`src/rtl/neuromorphic_asic_bridge.sv`:
```
// ----------------------------------------------------------------------------
// neuromorphic_asic_bridge
//
// AXI4-Lite slave bridge between the processing system and an external
// neuromorphic ASIC. It drives 16 PWM-encoded input lines toward the ASIC and
// counts output spikes returned on 4 differential auxiliary channels.
//
// Register map (ADDR[3:2] selects the word, ADDR[8:4] must be zero):
//   0x00 CTRL   bit0 ENABLE (R/W), bit1 CLEAR (write-1 zeroes spike counters)
//   0x04 SPIKES byte i = 8-bit spike counter of channel i (read-only)
//   0x08 PWMCFG [15:0] line mask, [23:16] duty, [31:24] reserved (stored)
//   0x0C        reads 0
//
// Ports:
//   S_AXI_ACLK            system clock, also the PWM clock
//   S_AXI_ARESET          synchronous active-high reset
//   S_AXI_AW*/W*/B*       AXI4-Lite write address, data and response channels
//   S_AXI_AR*/R*          AXI4-Lite read address and data channels
//   VAUXP / VAUXN         ASIC spike outputs, positive and negative legs
//   digit                 PWM input lines to the ASIC
//
// Build option:
//   NAB_PWM_PRESCALE_EN   when defined, the PWM counter advances once every
//                         PWM_PRESCALE cycles instead of every cycle.
// ----------------------------------------------------------------------------
`timescale 1ns/1ps

module neuromorphic_asic_bridge #(
    parameter int PWM_PRESCALE = 4
) (
    input  logic        S_AXI_ACLK,
    input  logic        S_AXI_ARESET,
    input  logic [8:0]  S_AXI_AWADDR,
    input  logic        S_AXI_AWVALID,
    output logic        S_AXI_AWREADY,
    input  logic [31:0] S_AXI_WDATA,
    input  logic [3:0]  S_AXI_WSTRB,
    input  logic        S_AXI_WVALID,
    output logic        S_AXI_WREADY,
    output logic [1:0]  S_AXI_BRESP,
    output logic        S_AXI_BVALID,
    input  logic        S_AXI_BREADY,
    input  logic [8:0]  S_AXI_ARADDR,
    input  logic        S_AXI_ARVALID,
    output logic        S_AXI_ARREADY,
    output logic [31:0] S_AXI_RDATA,
    output logic [1:0]  S_AXI_RRESP,
    output logic        S_AXI_RVALID,
    input  logic        S_AXI_RREADY,
    input  logic [3:0]  VAUXP,
    input  logic [3:0]  VAUXN,
    output logic [15:0] digit
);

    typedef enum logic [1:0] {
        WR_IDLE,
        WR_ACK,
        WR_RESP
    } wrState_t;

    typedef enum logic [1:0] {
        RD_IDLE,
        RD_ACK,
        RD_DATA
    } rdState_t;

    wrState_t wrState_q, wrState_d;
    rdState_t rdState_q, rdState_d;

    logic        writeCommit;
    logic        readAccept;
    logic        wrMapped;
    logic [1:0]  wrWord;
    logic        clearHit;

    logic        ctrlEnable_q;
    logic [31:0] pwmCfg_q;
    logic [3:0][7:0] spikeCnt_q;
    logic [31:0] rdata_q;
    logic [31:0] readData_d;

    logic [7:0]  pwmCnt_q;
    logic        pwmTick;
    logic [15:0] digit_q;

    logic [3:0]  syncP1_q, syncP2_q;
    logic [3:0]  syncN1_q, syncN2_q;
    logic [3:0]  levelPrev_q;
    logic [3:0]  spikeLevel;
    logic [3:0]  spikeRise;

    logic        unusedSignals;

    // Byte strobes and the byte offset bits carry no meaning for this block.
    assign unusedSignals = ^{S_AXI_WSTRB, S_AXI_AWADDR[1:0], S_AXI_ARADDR[1:0]};

    // ------------------------------------------------------------------------
    // Write channel: one transaction at a time. A write is accepted only from
    // idle with both address and data valid; READY pulses for one cycle in
    // WR_ACK, and BVALID stays up until the master takes the response.
    // ------------------------------------------------------------------------
    assign writeCommit = (wrState_q == WR_IDLE) && S_AXI_AWVALID && S_AXI_WVALID;

    always_ff @(posedge S_AXI_ACLK) begin
        if (S_AXI_ARESET) begin
            wrState_q <= WR_IDLE;
        end else begin
            wrState_q <= wrState_d;
        end
    end

    always_comb begin
        wrState_d = wrState_q;
        case (wrState_q)
            WR_IDLE: begin
                if (S_AXI_AWVALID && S_AXI_WVALID) begin
                    wrState_d = WR_ACK;
                end
            end
            WR_ACK: begin
                wrState_d = S_AXI_BREADY ? WR_IDLE : WR_RESP;
            end
            WR_RESP: begin
                if (S_AXI_BREADY) begin
                    wrState_d = WR_IDLE;
                end
            end
            default: wrState_d = WR_IDLE;
        endcase
    end

    assign S_AXI_AWREADY = (wrState_q == WR_ACK);
    assign S_AXI_WREADY  = (wrState_q == WR_ACK);
    assign S_AXI_BVALID  = (wrState_q == WR_ACK) || (wrState_q == WR_RESP);
    assign S_AXI_BRESP   = 2'b00;

    // ------------------------------------------------------------------------
    // Read channel: mirrors the write side. RDATA is captured on the accept
    // edge so it stays stable however long the master stalls RREADY.
    // ------------------------------------------------------------------------
    assign readAccept = (rdState_q == RD_IDLE) && S_AXI_ARVALID;

    always_ff @(posedge S_AXI_ACLK) begin
        if (S_AXI_ARESET) begin
            rdState_q <= RD_IDLE;
        end else begin
            rdState_q <= rdState_d;
        end
    end

    always_comb begin
        rdState_d = rdState_q;
        case (rdState_q)
            RD_IDLE: begin
                if (S_AXI_ARVALID) begin
                    rdState_d = RD_ACK;
                end
            end
            RD_ACK: begin
                rdState_d = S_AXI_RREADY ? RD_IDLE : RD_DATA;
            end
            RD_DATA: begin
                if (S_AXI_RREADY) begin
                    rdState_d = RD_IDLE;
                end
            end
            default: rdState_d = RD_IDLE;
        endcase
    end

    assign S_AXI_ARREADY = (rdState_q == RD_ACK);
    assign S_AXI_RVALID  = (rdState_q == RD_ACK) || (rdState_q == RD_DATA);
    assign S_AXI_RRESP   = 2'b00;

    // Read decode; anything with ADDR[8:4] set is unmapped and returns zero.
    always_comb begin
        readData_d = 32'h0;
        if (S_AXI_ARADDR[8:4] == 5'd0) begin
            case (S_AXI_ARADDR[3:2])
                2'd0:    readData_d = {31'h0, ctrlEnable_q};
                2'd1:    readData_d = spikeCnt_q;
                2'd2:    readData_d = pwmCfg_q;
                default: readData_d = 32'h0;
            endcase
        end
    end

    always_ff @(posedge S_AXI_ACLK) begin
        if (S_AXI_ARESET) begin
            rdata_q <= 32'h0;
        end else if (readAccept) begin
            rdata_q <= readData_d;
        end
    end

    assign S_AXI_RDATA = rdata_q;

    // ------------------------------------------------------------------------
    // Register file. Writes land on the accept edge; CLEAR is a self-clearing
    // strobe that only acts on that same edge.
    // ------------------------------------------------------------------------
    assign wrMapped = (S_AXI_AWADDR[8:4] == 5'd0);
    assign wrWord   = S_AXI_AWADDR[3:2];
    assign clearHit = writeCommit && wrMapped && (wrWord == 2'd0) && S_AXI_WDATA[1];

    always_ff @(posedge S_AXI_ACLK) begin
        if (S_AXI_ARESET) begin
            ctrlEnable_q <= 1'b0;
            pwmCfg_q     <= 32'h0;
        end else if (writeCommit && wrMapped) begin
            if (wrWord == 2'd0) begin
                ctrlEnable_q <= S_AXI_WDATA[0];
            end
            if (wrWord == 2'd2) begin
                pwmCfg_q <= S_AXI_WDATA;
            end
        end
    end

    // ------------------------------------------------------------------------
    // PWM advance strobe. With the prescaler built in, the divider restarts
    // whenever the block is disabled so every enable starts a fresh period.
    // ------------------------------------------------------------------------
`ifdef NAB_PWM_PRESCALE_EN
    localparam int PRESC_W = (PWM_PRESCALE > 1) ? $clog2(PWM_PRESCALE) : 1;

    logic [PRESC_W-1:0] prescCnt_q;

    assign pwmTick = (prescCnt_q == PRESC_W'(PWM_PRESCALE - 1));

    always_ff @(posedge S_AXI_ACLK) begin
        if (S_AXI_ARESET || !ctrlEnable_q) begin
            prescCnt_q <= '0;
        end else if (pwmTick) begin
            prescCnt_q <= '0;
        end else begin
            prescCnt_q <= prescCnt_q + 1'b1;
        end
    end
`else
    localparam int unusedPrescale = PWM_PRESCALE;

    assign pwmTick = 1'b1;
`endif

    // ------------------------------------------------------------------------
    // PWM counter and registered line outputs. The counter is parked at zero
    // while disabled; the 8-bit width gives the 256-step wrap for free.
    // ------------------------------------------------------------------------
    always_ff @(posedge S_AXI_ACLK) begin
        if (S_AXI_ARESET || !ctrlEnable_q) begin
            pwmCnt_q <= 8'h0;
        end else if (pwmTick) begin
            pwmCnt_q <= pwmCnt_q + 8'd1;
        end
    end

    always_ff @(posedge S_AXI_ACLK) begin
        if (S_AXI_ARESET) begin
            digit_q <= 16'h0;
        end else if (ctrlEnable_q && (pwmCnt_q < pwmCfg_q[23:16])) begin
            digit_q <= pwmCfg_q[15:0];
        end else begin
            digit_q <= 16'h0;
        end
    end

    assign digit = digit_q;

    // ------------------------------------------------------------------------
    // Spike inputs come from the ASIC asynchronously, so both legs go through
    // two flops before the differential level is formed.
    // ------------------------------------------------------------------------
    always_ff @(posedge S_AXI_ACLK) begin
        if (S_AXI_ARESET) begin
            syncP1_q    <= 4'h0;
            syncP2_q    <= 4'h0;
            syncN1_q    <= 4'h0;
            syncN2_q    <= 4'h0;
            levelPrev_q <= 4'h0;
        end else begin
            syncP1_q    <= VAUXP;
            syncP2_q    <= syncP1_q;
            syncN1_q    <= VAUXN;
            syncN2_q    <= syncN1_q;
            levelPrev_q <= spikeLevel;
        end
    end

    assign spikeLevel = syncP2_q & ~syncN2_q;
    assign spikeRise  = spikeLevel & ~levelPrev_q;

    // ------------------------------------------------------------------------
    // Spike counters. CLEAR wins over an increment landing on the same edge;
    // the edge detector keeps tracking while disabled so re-enabling with a
    // line already high does not produce a phantom count.
    // ------------------------------------------------------------------------
    always_ff @(posedge S_AXI_ACLK) begin
        if (S_AXI_ARESET || clearHit) begin
            spikeCnt_q <= '0;
        end else if (ctrlEnable_q) begin
            for (int ch = 0; ch < 4; ch++) begin
                if (spikeRise[ch]) begin
                    spikeCnt_q[ch] <= spikeCnt_q[ch] + 8'd1;
                end
            end
        end
    end

endmodule

```
`config.mk`:
```
export PLATFORM = ihp-sg13g2
export DESIGN_NAME = neuromorphic_asic_bridge
export DESIGN_NICKNAME = d
export VERILOG_FILES = /design/src/rtl/neuromorphic_asic_bridge.sv
export SDC_FILE = /design/constraint.sdc
export NUM_CORES = 1
export LEC_CHECK = 0
export BUFFER_PORTS_ARGS = -buffer_cell sg13g2_buf_2
export CAP_MARGIN = 40
export CORE_ASPECT_RATIO = 0.75
export CORE_MARGIN = 24
export CORE_UTILIZATION = 50
export DETAILED_ROUTE_END_ITERATION = 12
export HOLD_SLACK_MARGIN = 0.06
export PLACE_DENSITY = 0.74
export SLEW_MARGIN = 10
export SYNTH_ARGS = -nofsm -noshare
export SYNTH_HDL_FRONTEND = slang
export SYNTH_SLANG_ARGS = --single-unit
```
`constraint.sdc`:
```
create_clock -name S_AXI_ACLK -period 2.2 [get_ports S_AXI_ACLK]
set_input_delay 0.33 -clock S_AXI_ACLK [delete_from_list [all_inputs] [get_ports S_AXI_ACLK]]
set_output_delay 0.33 -clock S_AXI_ACLK [all_outputs]
set_load 0.01 [all_outputs]
```
# Yosys cells after proc, flatten, opt, wreduce, memory -nomap -nowiden
# Index checks and enable logic that the tools add are counted.
dict set report totals {
  regBits 145
}
dict set report op_classes {
  muxes 10
  eq_ne 11
  add_sub_neg 5
  n_lt_le_gt_ge 1
  n_bitwise 5
  reduce_logical 28
}
# op count
set op_table {}
lappend op_table {{case mux 32 bit (3 select lines)} 1}
lappend op_table {{adder 8 x 1 -> 8 bit, second input constant} 5}
lappend op_table {{two-way mux 32 bit} 1}
lappend op_table {{AND reduction 2 bit} 8}
lappend op_table {{two-way mux 2 bit} 6}
lappend op_table {{case mux 2 bit (3 select lines)} 2}
lappend op_table {{logical NOT 5 bit} 2}
lappend op_table {{AND 4 bit} 2}
lappend op_table {{== test 2 bit, second input constant} 4}
lappend op_table {{logical AND 1 bit} 8}
lappend op_table {{logical NOT 2 bit} 4}
lappend op_table {{< comparator 8 bit} 1}
lappend op_table {{inverter 4 bit} 2}
lappend op_table {{== test 2 x 1 -> 1 bit, second input constant} 3}
lappend op_table {{!= test 2 bit, second input constant} 3}
lappend op_table {{logical OR 1 bit} 4}
lappend op_table {{!= test 2 x 1 -> 1 bit, second input constant} 1}
lappend op_table {{OR reduction 2 bit} 1}
lappend op_table {{logical NOT 1 bit} 1}
lappend op_table {{inverter 1 bit} 1}

# Logic depth before layout (Yosys ltp)
# Gate-level depths: netlist (run 1).
dict set report depth {
  ltp_word 7
  ltp_mapped 8
  mapped_depth_nobuf 5
}

# Least setup slack after synthesis (run 1)
# Ideal clock, no wire load.
dict set report synth_path {
  path_kind {input to register}
  start {input port S_AXI_AWADDR[5]}
  end {register spikeCnt_q[28] (netlist bit)}
  n_path_buf 2
  arrival_time_ns 1.093
  cell_stages 7
  path_slack_ns 0.987
  cell_sequence {or4_1 -> nor3_2 -> and3_2 -> a21o_2 -> buf_8 -> buf_16 -> nor2_2}
}
dict set report synth_via {
  elab_chain_len 5
}
# item line
set synth_lines {}
lappend synth_lines {{start: declaration} 33} ;# input logic [8:0] S_AXI_AWADDR,
lappend synth_lines {{logical NOT 5 bit} 202} ;# assign wrMapped = (S_AXI_AWADDR[8:4] == 5'd0);
lappend synth_lines {{logical AND 1 bit (3 in series)} 204} ;# assign clearHit = writeCommit && wrMapped && (wrWord == 2'd0) && S_AXI_WDATA[1];
lappend synth_lines {{logical OR 1 bit} 299} ;# if (S_AXI_ARESET || clearHit) begin
lappend synth_lines {{end signal: indexed assignment} 304} ;# spikeCnt_q[ch] <= spikeCnt_q[ch] + 8'd1;
lappend synth_lines {{end: declaration} 78} ;# logic [3:0][7:0] spikeCnt_q;
# Every way passes these cells.
# A chain may end at the register's enable or synchronous reset.

# Worst setup path after layout (run 1)
dict set report layout_path {
  start {register wrState_q[1]}
  end {register pwmCfg_q[13]}
}
dict set report layout_via {
  elab_chain_len 5
}
# item line
set layout_lines {}
lappend layout_lines {{start: declaration} 67} ;# wrState_t wrState_q, wrState_d;
lappend layout_lines {{start signal: assignment} 108} ;# wrState_q <= wrState_d;
lappend layout_lines {{logical NOT 2 bit} 102} ;# assign writeCommit = (wrState_q == WR_IDLE) && S_AXI_AWVALID && S_AXI_WVALID;
lappend layout_lines {{logical AND 1 bit (2 in series)} 102}
lappend layout_lines {{logical AND 1 bit} 210} ;# end else if (writeCommit && wrMapped) begin
lappend layout_lines {{AND reduction 2 bit (no source line)} n/a}
lappend layout_lines {{end signal: assignment} 209} ;# pwmCfg_q <= 32'h0;
lappend layout_lines {{end signal: assignment} 215} ;# pwmCfg_q <= S_AXI_WDATA;
lappend layout_lines {{end: declaration} 77} ;# logic [31:0] pwmCfg_q;
# Every way passes these cells.

==> summary.md, run 1 <==
| Metric | Value |
|---|---|
| Outcome | `finished, violations left` |
| Failing checks | `fanout limit` |
| Clock tree from TritonCTS | `built` |
| Total length of routed wires | `22400 um` |
| Number of routed nets with antenna violations | `0` |
| Pin count of the biggest net entering global routing | `17` |
| Predominant post-synthesis flop cell | `dfrbpq_1` |
| Global Route Usage Sum | `0.0729` |
| IO Count | `between 100 and 150` |
| Type of the worst min-delay path | `primary input to register` |
| Register Area | `7100 um^2` |
| Clock latency at the later pin of the worst-skew pair | `370 ps` |
| Port buffer count | `~110` |
| Maximum fanout along the worst path | `8` |
| CTS root buf | `buf_8` |
| Fraction of layout instances using a drive strength above 1 | `0.207` |
| Antenna diodes | `0` |
| PwrDens | `442 nW/um^2` |
| Cell area after synthesis | `roughly 12000 um^2` |
| Post-CTS setup repair buffer count | `0` |
| Multi-input logic area | `4160 um^2` |
| Cell depth of the worst min-delay path | `2` |
| Number of levels the H-tree was split into | `5` |
| Slack of the worst reg-to-reg path | `680 ps` |
| Fmax | `656 MHz` |
| Worst setup EP type | `register` |
| Initial Utilization | `0.523` |
| Count of cells along the worst register-to-register path | `5` |
| Initial DRT Pass Iterations | `4` |
| Total half-perimeter wirelength after legalization and detailed placement | `17300 um` |
| Number of cells upsized or downsized after cts | `0` |
| Synth Instances | `662` |
| Number of global-route vias before repair | `5185` |
| Final number of hold-violating endpoints | `0` |
| Launch instance of the worst register-to-register path | `wrState_q[1]` |
| Fillers | `1112` |
| Portion of synthesized cell area occupied by the leading cell type | `0.590` |
| Time the worst path needs with I/O delays and setup | `about 1500 ps` |
| Required time reported for the critical path endpoint | `between 2000 and 2500 ps` |
| Hold path start | `VAUXP[1]` |
| RSZ-0062 raised after global routing | `false` |
| Final Max Slew Viols | `0` |
| Worst slew pin tran | `631 ps` |
| Worst clock skew | `7.03 ps` |
| Average detailed-routed wire length per instance | `22.6 um` |
| Final Wtd Congestion | `between 0.5 and 0.6` |
| Number of unique standard cell types used by synthesis | `35` |
| Synth Area per Inst | `18.2 um^2` |
| Placement-stage worst setup slack | `373 ps` |
| Relative slew margins | `0.748` |
| Area of the die | `41400 um^2` |
| Num Clock Sinks | `about 150` |
| Via/cell ratio | `5.06` |
| Category of the worst setup path launch point | `register` |
| CP arrival | `1760 ps` |
| Number of max-fanout violations in the final report | `1` |
| Number of hold buffers added after CTS | `0` |
| Share of the clock period used by the worst path after layout | `0.693` |
| Total leakage power | `~560 nW` |
| Fin Setup TNS | `0 ps` |
| Most repeated cell in the gate-level netlist after synthesis | `dfrbpq_1` |
| Area grow syn2layout | `28.9%` |
| Iteration-0 DRC count of the detailed router | `183` |
| Initial antenna violation count | `0` |
| Number of remaining DRC errors | `0` |
| Final number of setup-violating endpoints | `0` |
| Post-synthesis cell type with the largest combined area | `dfrbpq_1` |
| Clock input transition at the sequential cells of the worst setup and hold paths | `20 ps` |
| Yosys reg bits | `145` |
| Number of buffers between clock root and the deepest sink | `3` |
| Number of warnings reported in the yosys synthesis log | `1` |
| Count of maximum capacitance violations | `0` |
| TritonCTS buffer count | `49` |
| Wire length of the first global-routing pass | `34900 um` |
| Die width | `between 200 and 250 um` |
| Row count | `34` |
| Well Taps | `0` |
| Main area contributors after synthesis | `dfrbpq_1 59%, a21oi_1 4.9%, nand2_1 4.9%` |
| Nets | `1046` |
| List of most frequent post-synthesis cells | `145 x dfrbpq_1, 81 x nand2_1, 71 x nor2_1, 65 x a21oi_1, 36 x nor3_1` |
| Remaining Overflow, GRT | `0` |
| Height of the die | `182 um` |
| Category of the most critical setup path | `register to register` |
| Sequential element share of the synthesized area | `0.590` |
| Core outline area | `23000 um^2` |
| Count of vias placed by the detailed router | `5010` |
| Critical path launch point | `wrState_q[1]` |
| Final critical-path setup slack | `675 ps` |
| IR Drop Worst-Case VDD | `4.35 mV` |
-- report_power, final --
part	switching, W	internal (W)	total, W
combinational	0.000108	0.0000578	0.000165
sequential	0.00000358	0.00359	0.00360
clock	0.000930	0.00217	0.00310
-- layout by cell type (no fill, tap or decap), types with 10 or more instances in the layout --
| master | instances |
|---|---|
| a21oi_1 | 65 |
| inv_1 | 40 |
| buf_1 | 50 |
| a22oi_1 | 32 |
| xor2_1 | 25 |
| nor2_2 | 30 |
| nand2_1 | 81 |
| nand2b_1 | 13 |
| buf_16 | 16 |
| dfrbpq_1 | 145 |
| buf_8 | 33 |
| nor2b_1 | 25 |
| tiehi | 145 |
| buf_2 | 116 |
| nor2_1 | 71 |
| nor3_1 | 36 |
| xnor2_1 | 16 |
| nand3_1 | 10 |
-- cell type report --
type / count / share of cell area
clock buffers: 49 / 0.0970
flip-flops and latches: 145 / 0.458
multi-input cells: 439 / 0.268
tie cells: 149 / 0.0697
inverters: 25 / 0.00877
clock inverters: 15 / 0.00526
repair buffers: 168 / 0.0931
-- sequential cells by signal (all words and copies together) (netlist names) --
signal        flops
levelPrev_q       4
pwmCnt_q          8
digit            16
pwmCfg_q         32
rdState_q         2
wrState_q         2
syncP1_q          4
syncN2_q          4
ctrlEnable_q      1
spikeCnt_q       32
syncP2_q          4
S_AXI_RDATA      32
syncN1_q          4
-- worst max-delay path, stage by stage, from the launching register on --
cell      delay [ps]
dfrbpq_1         190
nor3_1           280
nand3_1          530
buf_1            260
nand2_1           80
a21oi_1           70
-- per-stage QoR --
stage	cell area [um^2]	utilization	std cells	total power, W	hold slack, ps
CTS	15500	0.674	990	0.00689	98.9
finish	15500	0.674	990	0.00686	118
global placement	13900	0.605	926	0.00378	249
detailed placement	13900	0.605	926	0.00378	248
floorplan	13100	-	809	0.00373	246
global route	15500	0.674	990	0.00705	86.6
-- metal layers --
metal	routed length (um)	track usage	vias to the layer above	part of all wire
Metal3	9850	0.121	73	0.44
Metal2	12100	0.177	2134	0.54
Metal5	0	0	-	0
Metal4	415	0	0	0.019
Metal1	-	-	2803	-
-- logic make-up after synthesis --
group | synth area share
and+or+nand+nor | 0.210
DFF | 0.590
AOI/OAI and AO/OA | 0.0853
buffers and inverters | 0.0624
xor gates and xnor gates | 0.0495
other | 0.00121
muxes | 0.00151
-- path summary, 6_finish.rpt --
check,to
worst max-delay path,pwmCfg_q[13]
worst min-delay path,syncP1_q[1]
worst max register to register,pwmCfg_q[13]
worst min register to register,syncN2_q[3]
(Power assumes the default switching activity.)
==> run 2: changes to the inputs <==
==> constraint.sdc (replaced) <==
create_clock -name S_AXI_ACLK -period 1.6 [get_ports S_AXI_ACLK]
set_input_delay 0.24 -clock S_AXI_ACLK [delete_from_list [all_inputs] [get_ports S_AXI_ACLK]]
set_output_delay 0.24 -clock S_AXI_ACLK [all_outputs]
set_load 0.01 [all_outputs]
==> summary.md, run 2 (same netlist as run 1, synthesis figures left out) <==
| Metric | Value |
|---|---|
| Outcome | `finished, violations left` |
| Failing checks | `fanout limit` |
| Wire length of the first global-routing pass | `37500 um (+7.4%)` |
| Antenna diodes | `0 (unchanged)` |
| Proportion of total power due to net switching | `0.153 (+0.00170)` |
| Hold Path End | `pwmCfg_q[1]` |
| Number of max-fanout violations in the final report | `1 (unchanged)` |
| Worst slew pin tran | `376 ps (-255 ps)` |
| RSZ-0062 raised after global routing | `false` |
| Initial antenna violation count | `0 (unchanged)` |
| Number of global-route vias before repair | `5554 (+7.1%)` |
| Global Route Usage Sum | `0.0791 (+0.00618)` |
| Count of vias placed by the detailed router | `5280 (+5.4%)` |
| Routed Metal3 length | `10000 um (+2.0%)` |
| Category of the worst setup path launch point | `register` |
| Area grow syn2layout | `35.8%` |
| Final Max Slew Viols | `0 (unchanged)` |
| Number of remaining DRC errors | `0 (unchanged)` |
| Row count | `34 (unchanged)` |
| Clock input transition at the sequential cells of the worst setup and hold paths | `30 ps (about the same)` |
| Via/cell ratio | `5.06 (about the same)` |
| Clock latency at the later pin of the worst-skew pair | `360 ps (about the same)` |
| Final number of setup-violating endpoints | `0 (unchanged)` |
| PwrDens | `583 nW/um^2 (+32%)` |
| Psw | `0.00146 W (+40%)` |
| Fmax | `768 MHz (+17%)` |
| Well Taps | `0 (unchanged)` |
| Wire length on Metal4 | `462 um (+11%)` |
| Critical-path cell with the highest stage delay | `nand2_1` |
| Total half-perimeter wirelength after legalization and detailed placement | `17700 um (+2.8%)` |
| Core outline area | `23000 um^2 (unchanged)` |
| Type of the worst min-delay path | `primary input to register` |
| Area of the die | `41400 um^2 (unchanged)` |
| Relative slew margins | `0.850 (+0.102)` |
| Number of routed nets with antenna violations | `0 (unchanged)` |
| Initial Utilization | `0.523 (unchanged)` |
| Count of maximum capacitance violations | `0 (unchanged)` |
| Fin Setup TNS | `0 ps (unchanged)` |
| Iteration-0 DRC count of the detailed router | `283 (+55%)` |
| Cell depth of the worst min-delay path | `3 (+1)` |
| Destination of the worst register-to-register timing path | `S_AXI_RDATA[3]` |
| CP arrival | `1540 ps (-220 ps)` |
| Share of the clock period used by the worst path after layout | `0.814 (+0.121)` |
| Fraction of layout instances using a drive strength above 1 | `0.205 (-0.00189)` |
| Category of the most critical setup path | `register to register` |
| Initial DRT Pass Iterations | `4 (unchanged)` |
| Remaining Overflow, GRT | `0 (unchanged)` |
| Final Wtd Congestion | `0.540 (+0.84%)` |
| Height of the die | `182 um (unchanged)` |
| Post-CTS setup repair buffer count | `0 (unchanged)` |
| Time the worst path needs with I/O delays and setup | `1300 ps (-222 ps)` |
| Total leakage power | `527 nW (-6.3%)` |
| Final number of hold-violating endpoints | `0 (unchanged)` |
| Pin count of the biggest net entering global routing | `17 (unchanged)` |
| WL Metal2 | `13700 um (+13%)` |
| Hold path start | `S_AXI_WDATA[1]` |
| IO Count | `126 (unchanged)` |
| Total length of routed wires | `24200 um (+8.2%)` |
| Cell-by-cell trace of the critical path | `nor2_1, nand2_1, buf_2, buf_1, nor3_1, a21oi_1, nor2_1` |
| Flop pwr share | `0.519 (-0.005)` |
| Average detailed-routed wire length per instance | `23.2 um (+2.7%)` |
| Nets | `1099 (+5.1%)` |
| Maximum fanout along the worst path | `8 (unchanged)` |
| Overall power consumption | `0.00952 W (+39%)` |
| Clock tree from TritonCTS | `built` |
| Worst clock skew | `5.00 ps (-2.03 ps)` |
| TritonCTS buffer count | `49 (unchanged)` |
| Worst setup EP type | `register` |
| Maximum single-stage delay on the critical path | `320 ps (-210 ps)` |
| Num Clock Sinks | `145 (unchanged)` |
| Slack of the worst reg-to-reg path | `300 ps (-380 ps)` |
| CTS root buf | `buf_8` |
| Launch instance of the worst register-to-register path | `rdState_q[1]` |
| Count of cells along the worst register-to-register path | `7 (+2)` |
| Number of buffers between clock root and the deepest sink | `3 (unchanged)` |
| Port buffer count | `113 (unchanged)` |
| Worst hold margin | `87.3 ps (-30.5 ps)` |
| IR Drop Worst-Case VDD | `13.4 mV (+210%)` |
| Die width | `227 um (unchanged)` |
| Portion of total power attributed to combinational logic | `0.032 (+0.008)` |
| Highest-count cells in the layout ignoring fill and taps | `145 x dfrbpq_1, 145 x tiehi, 123 x buf_2` |
| Most common cell type on the critical path | `nor2_1` |
| Share of power burned in the clock network | `0.449 (-0.003)` |
| Required time reported for the critical path endpoint | `1840 ps (-600 ps)` |
| Number of levels the H-tree was split into | `5 (unchanged)` |
| Internal Pwr Total | `0.00806 W (+39%)` |
[run 2: cell type report]
class / instances / area, um^2
Clock buffer: 49 / 1500
Clock inverter: 15 / 81.6
Fill cell: 1057 / 6680
Inverter: 25 / 136
Multi-Input combinational cell: 439 / 4160
Sequential cell: 145 / 7100
Tie cell: 149 / 1080
Timing Repair Buffer: 221 / 2260
[run 2: power by group through the flow]
stage	clock network (W)	logic [W]	registers (W)
finish	0.00428	0.000302	0.00494
global route	0.00449	0.000334	0.00494
CTS	0.00431	0.000290	0.00494
detailed placement	0	0.000226	0.00498
global placement	0	0.000222	0.00498
floorplan	0	0.000147	0.00498
[run 2: routing by layer]
metal   GRT usage  part of all wire  up-vias
Metal2      0.203              0.57     2294
Metal5          0                 0        -
Metal4          0             0.019        0
Metal3      0.122              0.41       81
Metal1          -                 -     2905
[run 2: stage by stage]
stage	util	instance area, um^2	std cells	setup WS (ps)
2_1_floorplan	-	13100	809	477
3_3_place_gp	0.611	14100	936	187
3_5_place_dp	0.611	14100	937	170
4_1_cts	0.710	16300	1043	289
5_1_grt	0.710	16300	1043	169
6_report	0.710	16300	1043	298
[run 2: critical path, delay by kind of cell (launching register included)]
family                 cells  cell delay, ps
AOI/OAI and AO/OA          1              60
DFF                        1             190
buffers and inverters      2             310
and+or+nand+nor            4             620
[run 2: worst max path at each step]
stage | from | endpoint | slack (ps) | cells after the start
finish | rdState_q[1] | S_AXI_RDATA[3] | 300 | 7
global route | rdState_q[1] | S_AXI_RDATA[3] | 170 | 7
CTS | rdState_q[1] | S_AXI_RDATA[3] | 290 | 7
detailed placement | S_AXI_AWADDR[8] | pwmCfg_q[8] | 170 | 8
global placement | S_AXI_AWADDR[5] | pwmCfg_q[15] | 190 | 8
floorplan | S_AXI_AWADDR[5] | spikeCnt_q[28] | 480 | 7
[run 2: what timing repair did]
action,4_1_cts,5_1_grt
hold buffers,42,0
endpoints found under the hold margin,43,0
resized for setup,0,0
